==> config.mk <==
export PLATFORM = asap7
export DESIGN_NAME = rr_stage_arbiter
export DESIGN_NICKNAME = d
export VERILOG_FILES = /design/src/rtl/rr_stage_arbiter.sv
export SDC_FILE = /design/constraint.sdc
export NUM_CORES = 1
export LEC_CHECK = 0
export BUFFER_PORTS_ARGS = -buffer_cell BUFx2_ASAP7_75t_R
export CORE_MARGIN = 1
export CORE_UTILIZATION = 40
export CORNER = BC
export DETAILED_ROUTE_END_ITERATION = 7
export GPL_ROUTABILITY_DRIVEN = 1
export PLACE_DENSITY = 0.66
export SYNTH_ARGS = -nofsm -noshare
export SYNTH_HDL_FRONTEND = slang
export SYNTH_SLANG_ARGS = --single-unit
==> constraint.sdc <==
# times in ps, capacitances in fF
create_clock -name clk -period 418 [get_ports clk]
set_clock_uncertainty 10 [all_clocks]
set_input_delay 20.9 -clock clk [delete_from_list [all_inputs] [get_ports clk]]
set_output_delay 20.9 -clock clk [all_outputs]
set_load 1 [all_outputs]
==> src/rtl/rr_stage_arbiter.sv <==
// Round-robin arbiter feeding one shared valid/ready output register, with same-source
// burst hold of up to MAX_BURST beats and a source tag on every registered beat.
module rr_stage_arbiter #(
  parameter int unsigned N_REQ     = 4,
  parameter int unsigned DATA_W    = 8,
  parameter int unsigned MAX_BURST = 2
) (
  input  logic                       clk,
  input  logic                       reset,
  input  logic [N_REQ-1:0]           i_valid,
  input  logic [N_REQ*DATA_W-1:0]    i_data,
  output logic [N_REQ-1:0]           o_ready,
  output logic                       o_valid,
  output logic [DATA_W-1:0]          o_data,
  output logic [$clog2(N_REQ)-1:0]   o_src,
  input  logic                       i_ready
);

  localparam int unsigned SRC_W = $clog2(N_REQ);
  localparam int unsigned CNT_W = $clog2(MAX_BURST + 1);

  typedef enum logic [0:0] {StArb, StBurst} state_e;

  state_e               state_q, state_d;
  logic [SRC_W-1:0]     ptr_q, ptr_d;
  logic [SRC_W-1:0]     owner_q, owner_d;
  logic [CNT_W-1:0]     cnt_q, cnt_d;
  logic                 o_valid_q, o_valid_d;
  logic [DATA_W-1:0]    o_data_q, o_data_d;
  logic [SRC_W-1:0]     o_src_q, o_src_d;

  logic                 load_en;
  logic                 owner_valid;
  logic                 burst_cont;
  logic [SRC_W-1:0]     scan_start;
  logic                 scan_found;
  logic [SRC_W-1:0]     scan_idx;
  logic                 grant_vld;
  logic [SRC_W-1:0]     grant_idx;

  // N_REQ need not be a power of two, so wrap explicitly instead of relying on overflow.
  function automatic logic [SRC_W-1:0] next_idx(input logic [SRC_W-1:0] idx);
    if (idx == SRC_W'(N_REQ - 1)) begin
      return '0;
    end
    return idx + SRC_W'(1);
  endfunction

  function automatic logic [SRC_W-1:0] wrap_add(input logic [SRC_W-1:0] base,
                                                input int unsigned      off);
    int unsigned sum;
    sum = 32'(base) + off;
    if (sum >= N_REQ) begin
      sum = sum - N_REQ;
    end
    return SRC_W'(sum);
  endfunction

  assign load_en     = !o_valid_q || i_ready;
  assign owner_valid = i_valid[owner_q];
  assign burst_cont  = (state_q == StBurst) && owner_valid;
  assign scan_start  = (state_q == StBurst) ? next_idx(owner_q) : ptr_q;

  always_comb begin
    scan_found = 1'b0;
    scan_idx   = '0;
    for (int unsigned i = 0; i < N_REQ; i++) begin
      if (!scan_found && i_valid[wrap_add(scan_start, i)]) begin
        scan_found = 1'b1;
        scan_idx   = wrap_add(scan_start, i);
      end
    end
  end

  always_comb begin
    if (burst_cont) begin
      grant_vld = 1'b1;
      grant_idx = owner_q;
    end else begin
      grant_vld = scan_found;
      grant_idx = scan_idx;
    end
  end

  // Grant is withheld entirely during backpressure and while reset is asserted.
  always_comb begin
    o_ready = '0;
    if (reset && load_en && grant_vld) begin
      o_ready = N_REQ'(1) << grant_idx;
    end
  end

  always_comb begin
    state_d   = state_q;
    ptr_d     = ptr_q;
    owner_d   = owner_q;
    cnt_d     = cnt_q;
    o_valid_d = o_valid_q;
    o_data_d  = o_data_q;
    o_src_d   = o_src_q;

    if (load_en) begin
      o_valid_d = grant_vld;
      if (grant_vld) begin
        o_data_d = i_data[grant_idx*DATA_W +: DATA_W];
        o_src_d  = grant_idx;
      end

      if (burst_cont) begin
        cnt_d = cnt_q + CNT_W'(1);
        if (32'(cnt_q) + 1 == MAX_BURST) begin
          state_d = StArb;
          ptr_d   = next_idx(owner_q);
        end
      end else begin
        // A burst whose owner dropped out hands the pointer past the owner first.
        if (state_q == StBurst) begin
          state_d = StArb;
          ptr_d   = next_idx(owner_q);
        end
        if (grant_vld) begin
          if (MAX_BURST == 1) begin
            state_d = StArb;
            ptr_d   = next_idx(grant_idx);
          end else begin
            state_d = StBurst;
            owner_d = grant_idx;
            cnt_d   = CNT_W'(1);
          end
        end
      end
    end
  end

  always_ff @(posedge clk or negedge reset) begin
    if (!reset) begin
      state_q   <= StArb;
      ptr_q     <= '0;
      owner_q   <= '0;
      cnt_q     <= '0;
      o_valid_q <= 1'b0;
      o_data_q  <= '0;
      o_src_q   <= '0;
    end else begin
      state_q   <= state_d;
      ptr_q     <= ptr_d;
      owner_q   <= owner_d;
      cnt_q     <= cnt_d;
      o_valid_q <= o_valid_d;
      o_data_q  <= o_data_d;
      o_src_q   <= o_src_d;
    end
  end

  assign o_valid = o_valid_q;
  assign o_data  = o_data_q;
  assign o_src   = o_src_q;

  a_ready_onehot0 : assert property (@(posedge clk) disable iff (!reset) $onehot0(o_ready));
  a_stall_no_grant : assert property (@(posedge clk) disable iff (!reset)
                                      (o_valid && !i_ready) |-> (o_ready == '0));

endmodule

Yosys cells after proc, flatten, opt, wreduce, memory -nomap -nowiden
Cells that the tools add are included.
- logic and storage cells: 95
- bits of input ports: 39
- output and inout port bits: 15
- register bits: 18
- reductions and logical operators: 18
- bitwise logic cells: 1
- magnitude comparators: 9
- equal/unequal tests: 3
- shift-type cells: 2
- muxes and demuxes: 45
- add/sub/neg operators: 10
- operator list (kind ; number):
    2-bit two-way mux ; 19
    32-bit by 6-bit variable part select with 8-bit output ; 1
    1-bit two-way mux ; 20
    2-bit by 3-bit < comparator with 1-bit output (second input constant) ; 5
    1-bit binary-select mux with 2-bit select ; 5
    3-bit >= comparator (second input constant) ; 3
    2-bit by 1-bit subtractor with 2-bit output (second input constant) ; 4
    2-bit by 1-bit adder with 3-bit output (second input constant) ; 2
    2-bit by 2-bit adder with 3-bit output (second input constant) ; 2
    1-bit logical AND ; 6
    2-bit AND reduction ; 3
    3-bit AND reduction ; 2
    2-bit by 1-bit adder with 2-bit output (second input constant) ; 2
    1-bit logical NOT ; 4
    4-bit two-way mux ; 1
    2-bit nonzero test ; 2
    1-bit by 2-bit << shifter with 4-bit output (first input constant) ; 1
    3-bit by 2-bit equality test with 1-bit output (second input constant) ; 1
    2-bit by 3-bit >= comparator with 1-bit output (second input constant) ; 1
    2-bit equality test (second input constant) ; 1
    2-bit by 1-bit inequality test with 1-bit output (second input constant) ; 1
    1-bit logical OR ; 1
    1-bit NOT ; 1

Logic depth before layout (Yosys ltp)
Gate-level depths: netlist of the first run.
- depth after elaboration: 21
- gate-level depth with buffers: 10
- mapped depth without buffers: 8

Worst setup path before layout of the first run
No wires, ideal clock.
- path type: flip-flop to flip-flop
- start point: register owner_q[1]
- end point: register o_data_q[0], in the netlist o_data[0]
- setup slack: 137.5 ps
- library setup time: 14.9 ps
- cell stages (with the launch flop): 10
- period minus slack after synthesis: 280.5 ps
- data required time: 393.1 ps
- data arrival time: 255.6 ps
- buffers on the path: 1
- cell sequence: DFFASRHQNx1 XNOR2x1 AO21x1 AND5x1 OA21x2 OR4x2 NAND2x2 BUFx6f AO221x1 AND4x2
- word-level cells in the longest chain between the ends: 20
- elaborated cells on any way between the ends: 49
- classes of those cells: 8 x add/sub; 4 x order compare; 1 x eq/ne; 1 x shift; 27 x mux; 8 x reduce/logical
- ends and longest elaborated chain (item ; RTL line ; text):
    start: declaration ; 26 ; logic [SRC_W-1:0] owner_q, owner_d;
    start signal: assignment ; 147 ; owner_q <= owner_d;
    branches (longest 20 deep; another with 2-bit by 1-bit adder with 3-bit output) ; - ;
    end signal: assignment ; 150 ; o_data_q <= o_data_d;
    end: declaration ; 29 ; logic [DATA_W-1:0] o_data_q, o_data_d;
Several ways; the timed one is not identified. The select of a mux whose other input is x is not followed.
A chain may end at the register's enable or synchronous reset.

Worst setup path in the final report of the first run
- start point: register state_q
- end point: output o_ready[0]
- word-level cells in the longest chain between the ends: 18
- elaborated cells on any way between the ends: 44
- classes of those cells: 7 x add/sub; 4 x order compare; 1 x shift; 24 x mux; 8 x reduce/logical
- ends and longest elaborated chain (item ; RTL line ; text):
    start: declaration ; 24 ; state_e state_q, state_d;
    start signal: assignment ; 137 ; state_q <= StArb;
    start signal: assignment ; 145 ; state_q <= state_d;
    branches (longest 17 deep; another with 2-bit by 1-bit adder with 3-bit output) ; - ;
    4-bit two-way mux (*) ; 88 ; if (reset && load_en && grant_vld) begin
    end: declaration ; 12 ; output logic [N_REQ-1:0] o_ready,
Mark *: on every way between the ends. The select of a mux whose other input is x is not followed.

==> results of run 1 <==
==> synthesized netlist by cell type <==
cell type / count / share of area, %
BUFx6f_ASAP7_75t_R: 3 / 2.0
BUFx3_ASAP7_75t_R: 2 / 0.78
AO31x2_ASAP7_75t_R: 1 / 1.0
AND4x2_ASAP7_75t_R: 7 / 3.7
AND2x2_ASAP7_75t_R: 10 / 3.9
AO221x1_ASAP7_75t_R: 9 / 5.9
AO32x1_ASAP7_75t_R: 4 / 2.1
OR2x2_ASAP7_75t_R: 3 / 1.2
OR4x2_ASAP7_75t_R: 1 / 0.52
OA211x2_ASAP7_75t_R: 2 / 1.0
OR5x1_ASAP7_75t_R: 1 / 0.52
INVx3_ASAP7_75t_R: 1 / 0.33
BUFx2_ASAP7_75t_R: 2 / 0.65
AO211x2_ASAP7_75t_R: 1 / 1.0
NAND2x2_ASAP7_75t_R: 2 / 1.3
AND3x1_ASAP7_75t_R: 3 / 1.2
AOI21x1_ASAP7_75t_R: 1 / 0.52
AND5x1_ASAP7_75t_R: 1 / 0.52
NAND2x1_ASAP7_75t_R: 13 / 5.1
DFFASRHQNx1_ASAP7_75t_R: 18 / 31
NOR2x1_ASAP7_75t_R: 7 / 2.7
OAI21x1_ASAP7_75t_R: 1 / 0.52
OA21x2_ASAP7_75t_R: 7 / 3.2
XNOR2x1_ASAP7_75t_R: 1 / 0.78
OR3x1_ASAP7_75t_R: 18 / 7.1
OA31x2_ASAP7_75t_R: 1 / 0.98
AO21x1_ASAP7_75t_R: 19 / 7.5
OAI22x1_ASAP7_75t_R: 1 / 0.65
INVx1_ASAP7_75t_R: 22 / 4.3
OR4x1_ASAP7_75t_R: 2 / 0.92
XOR2x2_ASAP7_75t_R: 1 / 0.72
AND4x1_ASAP7_75t_R: 7 / 3.2
TIEHIx1_ASAP7_75t_R: 1 / 0.20
AOI211x1_ASAP7_75t_R: 2 / 1.6
AO22x1_ASAP7_75t_R: 3 / 1.8
==> worst min-delay path by stage <==
| stage | to | startpoint |
|---|---|---|
| 3_5_place_dp | o_data[0]$_DFFE_PN0P_ | reset |
| 4_1_cts | o_data[4]$_DFFE_PN0P_ | i_data[12] |
| 6_report | o_data[4]$_DFFE_PN0P_ | i_data[12] |
| 2_1_floorplan | cnt_q[0]$_DFFE_PN0P_ | reset |
| 3_3_place_gp | o_data[4]$_DFFE_PN0P_ | reset |
| 5_1_grt | o_data[4]$_DFFE_PN0P_ | i_data[12] |
==> worst reg2reg max path: stages, from the launching register on <==
cell and delay, ps:
DFFASRHQNx1_ASAP7_75t_R 69, INVx3_ASAP7_75t_R 20, NAND2x1_ASAP7_75t_R 28, AOI211x1_ASAP7_75t_R 21, AO21x1_ASAP7_75t_R 24, OR4x2_ASAP7_75t_R 41, NAND2x2_ASAP7_75t_R 27, AO221x1_ASAP7_75t_R 28
AND4x2_ASAP7_75t_R 25
==> per-stage QoR <==
stage | hold WS (ps) | utilization (%)
finish | 1.631 | 52.53
floorplan | -6.004 | -
global route | 1.068 | 52.53
global placement | 20.74 | 51.39
detailed placement | 20.97 | 51.39
CTS | 1.575 | 52.53
==> state kept, by name (all words and copies together), names as in the netlist <==
register,count
o_data,8
cnt_q,2
o_src,2
owner_q,2
ptr_q,2
o_valid,1
state_q,1
==> timing repair <==
action / 4_1_cts / 5_1_grt
gates resized for setup: 0 / 0
hold buffers: 3 / 0
hold endpoints to repair: 19 / 0
==> area by class of cell <==
type | count | area (um^2) | area share (%)
multi-input cells | 129 | 13.63 | 48.12
tie cells | 18 | 0.7873 | 2.779
inverters | 23 | 1.035 | 3.654
well taps | 54 | 1.575 | 5.558
flip-flops and latches | 18 | 6.823 | 24.09
repair buffers | 56 | 4.082 | 14.41
clock buffers | 4 | 0.3937 | 1.390
==> routing by layer <==
metal / vias to the layer above / GRT usage [%] / wire length [um]
M7: - / 0 / 0
M4: 32 / 2.729 / 64
M1: 773 / - / -
M3: 140 / 14.66 / 248
M6: 0 / 0 / 0
M2: 996 / 15.90 / 191
M5: 0 / 2.272 / 30
==> power by group through the flow <==
stage | Sequential [mW] | Combinational (mW) | Clock [mW]
detailed placement | 0.144 | 0.404 | 0
floorplan | 0.133 | 0.369 | 0
global route | 0.144 | 0.423 | 0.0431
global placement | 0.144 | 0.404 | 0
CTS | 0.142 | 0.406 | 0.0417
finish | 0.142 | 0.406 | 0.0409
==> cell families (layout without fill, tap and decap cells) <==
kind of cell / Yosys count / count (layout) / synth area share, %
xor+xnor: 2 / 2 / 1.504
simple gates: 75 / 75 / 31.85
buf+inv: 30 / 83 / 8.044
other cells: 1 / 18 / 0.1962
flops: 18 / 18 / 30.61
compound gates: 52 / 52 / 27.80
==> impl_summary.md, run 1 <==
Setup path
The longest individual stage delay on the worst path is slightly below 70 ps. The arrival time reported for the critical path endpoint is around 300 ps. The critical path is of the reg -> out type. For the worst flop-to-flop path, the logic depth is 8.

The cell type of the slowest stage on the worst timing path is DFFASRHQNx1_ASAP7_75t_R. The cell count along the critical path is 8. The cell family contributing the most delay on the critical path is simple AND/OR/NAND/NOR gates. The terminus of the critical flop-to-flop path is o_data[1]$_DFFE_PN0P_.

The timing startpoint of the critical path is state_q$_DFFE_PN0P_. Across all register-to-register paths, the minimum setup slack is 114 ps. The critical path launch point type is a flip-flop. The buffer and inverter count on the worst path is 2. The startpoint identified for the worst register-to-register timing path is state_q$_DFFE_PN0P_.

Traced cell by cell, the critical path runs through INVx3 -> NAND2x1 -> AOI211x1 -> AO21x1 -> OR4x2 -> NAND2x2 -> AND4x1 -> BUFx2. STA classifies the critical path endpoint as an output port. The critical path ends at o_ready[0]. The required time at the endpoint of the critical path is approximately 390 ps. In this run the worst path has a maximum fanout of 17.

Power and ir drop
The total power of the final layout is slightly below 0.6 mW. In this run the power density over the cells is 20790 mW/mm^2. The part of the power in the clock network is 7.0%. Net switching is 43.55% of the power. The internal power of the cells totals 0.3325 mW. The standby leakage power is 14.90 nW.

The combinational share of power is 68.9%. The share of total power in sequential cells is approximately 24%. The worst IR drop on VDD is 3.774 mV. The net switching power figure is 0.2564 mW.

Cells and area
The synthesis-to-layout area growth is 27.08%. The count of filler cells inserted in the layout is between 300 and 400. The net count of the finished layout is 288.

With fillers left out, the area of the finished cells amounts to 28.33 um^2. 0 antenna diodes ended up in the layout. The most common cell after layout, fill and taps aside is BUFx2_ASAP7_75t_R. The top cell types in the final layout, fill and taps aside, are BUFx2_ASAP7_75t_R (59), INVx1_ASAP7_75t_R (22), AO21x1_ASAP7_75t_R (19). The number of cells in the finished layout apart from fillers is between 300 and 400. The fraction of layout cells with a size suffix above 1 is 39.11%.

Drt
The total vias in the final route is 1941. Dividing the detail-routed wire length by the instance count gives 1.768 um. The first detailed-routing pass ran for 4 iterations. The detailed router finished its first iteration with 53 violations. The detail route stage leaves a number of antenna-violating nets equal to 0. After detailed routing, the number of vias per cell comes to about 6.4. The final layout contains routed wiring with a total length of 534 um.

In the routed design, unresolved DRC markers number 0.

STA
Setup violations remaining at the end of the flow were counted as 0. The number of pins exceeding their max-slew limit in the final report is 0. Of the available clock period, the critical path in the final layout requires 80.78%. The post-route minimum period is 337.7 ps. The total count of hold-check failures in the final report is 0. Static timing analysis puts the maximum clock frequency at 2.962 GHz. The pin slew with the least headroom to its limit is roughly 100 ps.

The relative slew slack is 67.96%. Summed over all failing endpoints, the final setup total negative slack is 0 ps. The setup slack of the critical path after layout is around 80 ps. Setup repair after global routing left no endpoint under its margin.

Floorplanning
The die outline height is 9.465 um. The die area is 89.59 um^2. The initial utilization of the core area, before any placement, comes to 41.34%. The core area is ~54 um^2. The width of the die is 9.465 um. The cell row count is 27. The number of I/O pins is 54.

Clocking
The maximum root-to-sink buffer count is 2. CTS saw 18 sinks. The number of buffers created by CTS is 3. Post-CTS timing repair inserted 0 buffers for setup. CTS placed an instance of BUFx2_ASAP7_75t_R at the clock tree root. TritonCTS built the clock tree.

The insertion delay of the later-clocked pin in the worst-skew pair is ~33 ps. Clock-pin slew was measured on the worst setup and hold paths at 24 ps. In this run the number of H-tree levels came out at 1.

Hold path
The worst hold path passes through 3 cells. The worst hold path belongs to the class in -> reg.

Global route
The largest net degree at the start of global routing is 19. The first-pass GRT wire length is 840 um. The number of global-route vias before repair came to 1862. The total overflow left after global routing is 0. Global routing used 7.316% of the available tracks.

Place
At the placement stage, the worst setup path has a slack of 119.3 ps. The number of cells after detailed placement is between 200 and 300. The port buffer count is 53. Detailed placement finished with a half-perimeter wire length of around 410 um. Routability-driven placement finished with a final weighted congestion of 0.5438. The cell area after placement is 27.72 um^2.

Run
Across the run, the number of max-cap violations was 0.

Synth
Each instance of the synthesized netlist takes up on average 0.1252 um^2. The synthesized instance count is 178. After synthesis the cells add up to 22.29 um^2. Sequential elements use just over 30% of the synthesized area. The yosys synthesis warning count is 1. The synthesized design contains 18 register bits.

The synthesized netlist contains 35 unique library cells.

Status
The flow ran to the end, and the final reports show no timing, DRC or antenna violations.
(Power assumes the default switching activity.)
==> run 2: changes to the inputs <==
--- a/config.mk
+++ b/config.mk
@@ -11,7 +11,7 @@
 export CORNER = BC
 export DETAILED_ROUTE_END_ITERATION = 7
 export GPL_ROUTABILITY_DRIVEN = 1
-export PLACE_DENSITY = 0.66
+export PLACE_DENSITY = 0.68
 export SYNTH_ARGS = -nofsm -noshare
 export SYNTH_HDL_FRONTEND = slang
 export SYNTH_SLANG_ARGS = --single-unit
==> constraint.sdc (replaced) <==
# times in ps, capacitances in fF
create_clock -name clk -period 300 [get_ports clk]
set_clock_uncertainty 10 [all_clocks]
set_input_delay 15 -clock clk [delete_from_list [all_inputs] [get_ports clk]]
set_output_delay 15 -clock clk [all_outputs]
set_load 1 [all_outputs]
==> run 2 against run 1 <==
  * Clock-buffer cell count unchanged
  * Sequential share of layout area down 2.9 points
  * Via count is 13% higher
  * Utilization rose by 7.2 points
  * Final cell count grew 15%
  * Register-to-register slack lost 110 ps
  * Worst hold slack improved by 2.4 ps
  * Critical path depth is 1 higher
  * Critical path type unchanged
  * Largest cell class unchanged
  * Largest power group unchanged
==> impl_summary.md, run 2 (same netlist as run 1, synthesis figures left out) <==
Status
The flow ran to the end, and the final reports show no timing, DRC or antenna violations.

Floorplanning
Measured along the x axis, the die boundary spans 9.465 um. The die is around 9.5 um tall. The number of I/O pins is 54. The initial core utilization is approximately two fifths. The die area is 89.59 um^2. The region available for standard cell placement spans 53.93 um^2. The floorplan has 27 rows.

Cells and area
The synthesis-to-layout area growth is 44.54%. In the layout the commonest cells are BUFx2_ASAP7_75t_R (84), INVx1_ASAP7_75t_R (21), BUFx3_ASAP7_75t_R (20). In the final layout, the share of cells above drive strength 1 is approximately half.

The most common cell after layout, fill and taps aside is BUFx2_ASAP7_75t_R. The flip-flop count of the largest register, all copies and words added is 8. The count of filler cells inserted in the layout is 295. The fraction of the core area covered by cells at the end of the flow is 59.75%. In the final layout, the multi-input gates occupy 13.79 um^2. The repair_antennas step left the layout with diodes totalling 0. Summing all flip-flop and latch instances after layout gives 6.823 um^2. At the end of the flow, the number of nets in the layout was between 300 and 400.

Setup path
The arrival time reported for the critical path endpoint is between 200 and 300 ps. The kind of cell adding the most delay to the critical path is simple AND/OR/NAND/NOR gates. The buffer and inverter count on the worst path is 2. The cell type of the slowest stage on the worst timing path is DFFASRHQNx1_ASAP7_75t_R. In this run the register-to-register setup slack is 0.8 ps. The type of the setup path with the least slack is reg -> out. Counting stages on the worst path, the most repeated cell is BUFx3_ASAP7_75t_R. Walking the worst path, the cells encountered are XNOR2x1 -> AO21x1 -> BUFx3 -> AOI211x1 -> OA21x2 -> OR4x2 -> NAND2x2 -> AND4x1 -> BUFx3.

On the worst path, the slowest cell contributes a delay of 63 ps. The required time at the endpoint of the critical path is 275 ps. Along the worst path, the maximum fanout reaches 6. The worst setup path is captured at an output port. The critical path launch point type is a flip-flop.

Power and ir drop
The standby leakage power is 17.82 nW. The total power of the final layout is between 0.9 and 1 mW. The power density normalized to cell area is 29760 mW/mm^2. The worst IR drop on VDD is 6.098 mV.

Run
Max-cap violations in this run came to 0.

STA
The post-route minimum period is 299.7 ps. The total setup violations reported at the end of the flow is 0. On the final layout, the worst hold slack is approximately 4.0 ps. The relative slew slack is 81.61%. The setup slack of the critical path after layout is 0.2876 ps. The ratio of final minimum period to clock period is 99.90%. The total count of hold-check failures in the final report is 0. Setup repair after global routing could not meet its margin everywhere. The number of pins exceeding their max-slew limit in the final report is 0. The fmax is ~3.3 GHz. At the pin with the least slew margin, the transition time is 58.86 ps.

Global route
The largest net degree at the start of global routing is 19. The total overflow reported by the global router is 0. The number of global-route vias before repair is 2030. The first-pass GRT wire length is 910 um. The overall global routing resource usage is between 8 and 9%.

Place
The final HPWL from detailed placement is 407.7 um. Input and output buffers added on the ports amount to 53. The final weighted congestion in routability-driven placement is 0.5488. Prior to clock tree synthesis, the placed netlist has a worst setup slack of 8.520 ps.

Clocking
The maximum root-to-sink buffer count is 2. Clock-pin slew was measured on the worst setup and hold paths at 24 ps. The number of buffers created by CTS is 3. The clock drives 18 sinks. The insertion delay of the later-clocked pin in the worst-skew pair is 34 ps. In this run the number of H-tree levels came out at 1.

TritonCTS built the clock tree. CTS placed an instance of BUFx2_ASAP7_75t_R at the clock tree root.

Drt
The average via count per standard cell is 6.330. In this run, the number of DRC markers left after iteration 0 of detailed routing was 45. After detailed routing, the number of remaining DRC violations is 0. The routed design has ~580 um of wire. After detailed routing, the average wire length per cell comes to 1.661 um. The pre-antenna-repair detailed-routing pass consisted of 4 iterations. The remaining number of nets flagged by the antenna check after routing is 0.

The total vias in the final route is 2203.

Hold path
The min-delay analysis places its worst path in the category in -> async.
## run 2: metal layers
metal	up-vias	track usage (%)	wire length, um
M1	865	-	-
M7	-	0	0
M5	0	3.722	42
M6	0	0	0
M4	43	2.729	57
M3	149	16.30	277
M2	1146	16.32	199
## run 2: report_power, final
group / internal [mW] / switching [mW]
combinational: 0.384 / 0.327
sequential: 0.155 / 0.0353
clock: 0.0285 / 0.0291
total: 0.568 / 0.391
## run 2: timing repair
item	CTS	global route
endpoints found under the setup margin	4	10
setup buffers	9	5
pin swaps	7	21
gates resized for setup	4	6
hold buffers	31	1
hold endpoints to repair	27	1
## run 2: stage by stage
stage	instances	area, um^2	TNS (ps)
floorplan	195	23.04	0
global placement	299	28.07	0
detailed placement	299	28.07	0
CTS	342	31.58	0
global route	348	32.22	-48.62
finish	348	32.22	0
## run 2: worst paths after layout
kind / from / endpoint / depth (start not counted)
setup / recovery: owner_q[0]$_DFFE_PN0P_ / o_ready[1] / 9
hold / removal: reset / o_data[4]$_DFFE_PN0P_ / 3
setup reg to reg: owner_q[0]$_DFFE_PN0P_ / o_data[5]$_DFFE_PN0P_ / 10
hold reg to reg: cnt_q[1]$_DFFE_PN0P_ / cnt_q[1]$_DFFE_PN0P_ / 2
max in group asynchronous: reset / ptr_q[1]$_DFFE_PN0P_ / 3
min in group clk: i_data[23] / o_data[7]$_DFFE_PN0P_ / 3
## run 2: layout make-up
type | instances | share of cell area (%)
Inverter | 23 | 3.258
Sequential cell | 18 | 21.18
Tap cell | 54 | 4.887
Clock buffer | 4 | 1.222
Multi-Input combinational cell | 129 | 42.81
Timing Repair Buffer | 102 | 24.21
Tie cell | 18 | 2.443
## run 2: worst min-delay path: stages
cell	delay, ps
BUFx2_ASAP7_75t_R	10
BUFx2_ASAP7_75t_R	15
BUFx2_ASAP7_75t_R	33
==> run 3: changes to the inputs <==
--- a/config.mk
+++ b/config.mk
@@ -12,6 +12,8 @@
 export DETAILED_ROUTE_END_ITERATION = 7
 export GPL_ROUTABILITY_DRIVEN = 1
 export PLACE_DENSITY = 0.68
+export SETUP_SLACK_MARGIN = 40.0
+export SKIP_CTS_REPAIR_TIMING = 1
 export SYNTH_ARGS = -nofsm -noshare
 export SYNTH_HDL_FRONTEND = slang
 export SYNTH_SLANG_ARGS = --single-unit
==> run 3 against run 2 <==
  * Combinational power is 1% lower
  * Largest cell class unchanged
  * Total power is 0.91% lower
  * Register-to-register slack worse by 5 ps
  * Clock-buffer cell count stayed put
  * Utilization is 0.51 points lower
  * Final cell count is 0.57% lower
  * The run now ends with setup timing unresolved
==> impl_summary.md, run 3 (same netlist as run 1, synthesis figures left out) <==
Status
The run finished, with violations left. The final reports fail on setup timing.

STA
The total count of hold-check failures in the final report came to 0. In the post-route analysis, the smallest setup slack over all paths is -5.614 ps. In this run the tightest slew margin relative to its limit is 80.70%. Setup violations remaining at the end of the flow were counted as 4. Setup repair after global routing could not meet its margin everywhere. The fmax is between 3 and 4 GHz. The final critical path takes up 101.9% of the cycle. The worst hold slack is 4.502 ps. The routed design could run at a clock period as short as 305.6 ps. The pin slew with the least headroom to its limit is approximately 62 ps. The number of pins exceeding their max-slew limit in the final report is 0.

Global route
The first global-routing pass estimated 843 um of wire. The number of global-route vias before repair is 1851. Entering global routing, the biggest net connects 23 pins. The total overflow reported by the global router is 0. The overall global routing resource usage is 7.433%.

Cells and area
0 antenna diodes ended up in the layout. The register with the most flip-flops in the layout has 8 of them. In the layout the commonest cells are BUFx2_ASAP7_75t_R (84), INVx1_ASAP7_75t_R (21). Compared with the post-synthesis result, the final layout area differs by 43.30%.

The number of cells in the finished layout apart from fillers is 346. The most common cell after layout, fill and taps aside is BUFx2_ASAP7_75t_R. With fillers left out, the area of the finished cells amounts to 31.94 um^2.

The net count reported at finish is 332. For this run, the share of the core covered by cells in the final layout is 59.23%. The fraction of layout cells with a size suffix above 1 is 49.32%.

Power and ir drop
The total power of the final layout is 0.9502 mW. The power density normalized to cell area is 29740 mW/mm^2. VDD sags by at most 5.901 mV. The standby leakage power is 17.47 nW.

Setup path
The source of the worst register-to-register timing path is owner_q[0]$_DFFE_PN0P_. The required time at the endpoint of the critical path is 275 ps. In this run the critical register-to-register path is captured at o_data[4]$_DFFE_PN0P_. The maximum fanout count along the critical path is 8.

The signal on the critical path passes through XNOR2x1 -> AO21x1 -> AND5x1 -> OA21x2 -> OR4x2 -> NAND2x2 -> AND4x1 -> BUFx3. STA classifies the critical path startpoint as a flip-flop. At the worst endpoint, the arrival time is roughly 280 ps.

The largest single stage delay on the critical path is 65 ps. The internal reg-to-reg setup slack is -4 ps. The worst setup path is captured at an output port. The count of cells along the worst register-to-register path is 10. The type of the setup path with the least slack is reg -> out.

The cell type of the slowest stage on the worst timing path is DFFASRHQNx1_ASAP7_75t_R.

Hold path
In this run the worst hold path is classified as in -> async.

Clocking
Buffers inserted during clock tree synthesis total 3. TritonCTS built the clock tree. The root buffer cell chosen for the clock tree is BUFx2_ASAP7_75t_R. In this run the deepest clock path goes through 2 buffers.

The count of clock tree sinks is 18. CTS built an H-tree with a depth of 1. After clock tree synthesis, the clock-pin slew on the worst setup and hold paths is 24 ps. Clock latency on the worst-skew pair, taken at its later pin, is 33 ps.

Floorplanning
In this run the count of I/O pins placed on the die edge is 54. The cell row count is 27. The total area inside the core boundary comes to about 54 um^2. The die outline height is ~9.5 um.

The initial core utilization is roughly 41%. The floorplan step defined a die boundary enclosing between 80 and 90 um^2. Measured along the x axis, the die boundary spans ~9.5 um.

Place
The final weighted congestion in routability-driven placement is 0.5439. The final HPWL from detailed placement is 425.3 um. The port buffer count is 53. The cell area after placement is 27.99 um^2. The number of placed instances, taps included, is 298.

Drt
Dividing the detail-routed wire length by the instance count gives 1.746 um. After the first detailed-routing iteration, the DRC count stood at 57. After detailed routing, the number of vias per cell comes to 6.431. For this run, the detailed router's first-pass iteration total came to 3. In the routed design, unresolved DRC markers number 0.

The remaining number of nets flagged by the antenna check after routing is 0. For this block, the via count after detailed routing is 2225. For this block, the routed nets add up to a little over 600 um of wire.

Run
The number of max-capacitance violations reported is 0.
## run 3: changes by cell type in the layout (fill, tap and decap cells not counted), sizes merged
cell | previous run | this run
BUF | 106 | 104
## run 3: layer usage
| metal | wire length (um) | up-vias | GRT usage [%] |
|---|---|---|---|
| M3 | 293 | 156 | 14.55 |
| M1 | - | 860 | - |
| M4 | 68 | 33 | 2.683 |
| M6 | 0 | 0 | 0 |
| M7 | 0 | - | 0 |
| M2 | 207 | 1176 | 16.78 |
| M5 | 34 | 0 | 2.175 |
## run 3: final cells by class
| cell class | instances | area [um^2] |
|---|---|---|
| inverters | 23 | 1.050 |
| fillers | 315 | 21.99 |
| clock buffers | 4 | 0.3937 |
| flip-flops and latches | 18 | 6.823 |
| multi-input cells | 129 | 13.72 |
| repair buffers | 100 | 7.596 |
| well taps | 54 | 1.575 |
| tie cells | 18 | 0.7873 |
## run 3: how the worst max path moves through the flow
stage	from	to	slack [ps]	cells after the start
3_3_place_gp	owner_q[0]$_DFFE_PN0P_	o_data[2]$_DFFE_PN0P_	11	8
4_1_cts	owner_q[0]$_DFFE_PN0P_	o_ready[1]	-23	8
2_1_floorplan	owner_q[1]$_DFFE_PN0P_	o_data[0]$_DFFE_PN0P_	25	9
6_report	owner_q[0]$_DFFE_PN0P_	o_ready[0]	-6	8
3_5_place_dp	owner_q[0]$_DFFE_PN0P_	o_data[2]$_DFFE_PN0P_	10	8
5_1_grt	owner_q[0]$_DFFE_PN0P_	o_ready[0]	-13	8
## run 3: worst max-delay path: cells and delay by family, from the launching register on
family | cells | cell delay (ps)
compound gates | 2 | 41
xor+xnor | 1 | 27
buf+inv | 1 | 14
flops | 1 | 65
simple gates | 4 | 98
## run 3: power breakdown
| group | total [mW] | switching (mW) | leakage (nW) | internal [mW] |
|---|---|---|---|---|
| Clock | 0.0578 | 0.0293 | 0.283 | 0.0285 |
| Sequential | 0.192 | 0.0363 | 2.18 | 0.155 |
| Combinational | 0.701 | 0.324 | 15.0 | 0.377 |
| Total | 0.950 | 0.390 | 17.5 | 0.561 |
## run 3: through the flow
stage	setup slack [ps]	setup TNS [ps]
floorplan	25.18	0
global placement	10.55	0
detailed placement	9.793	0
CTS	-23.01	-69.31
global route	-12.79	-48.85
finish	-5.614	-15.13
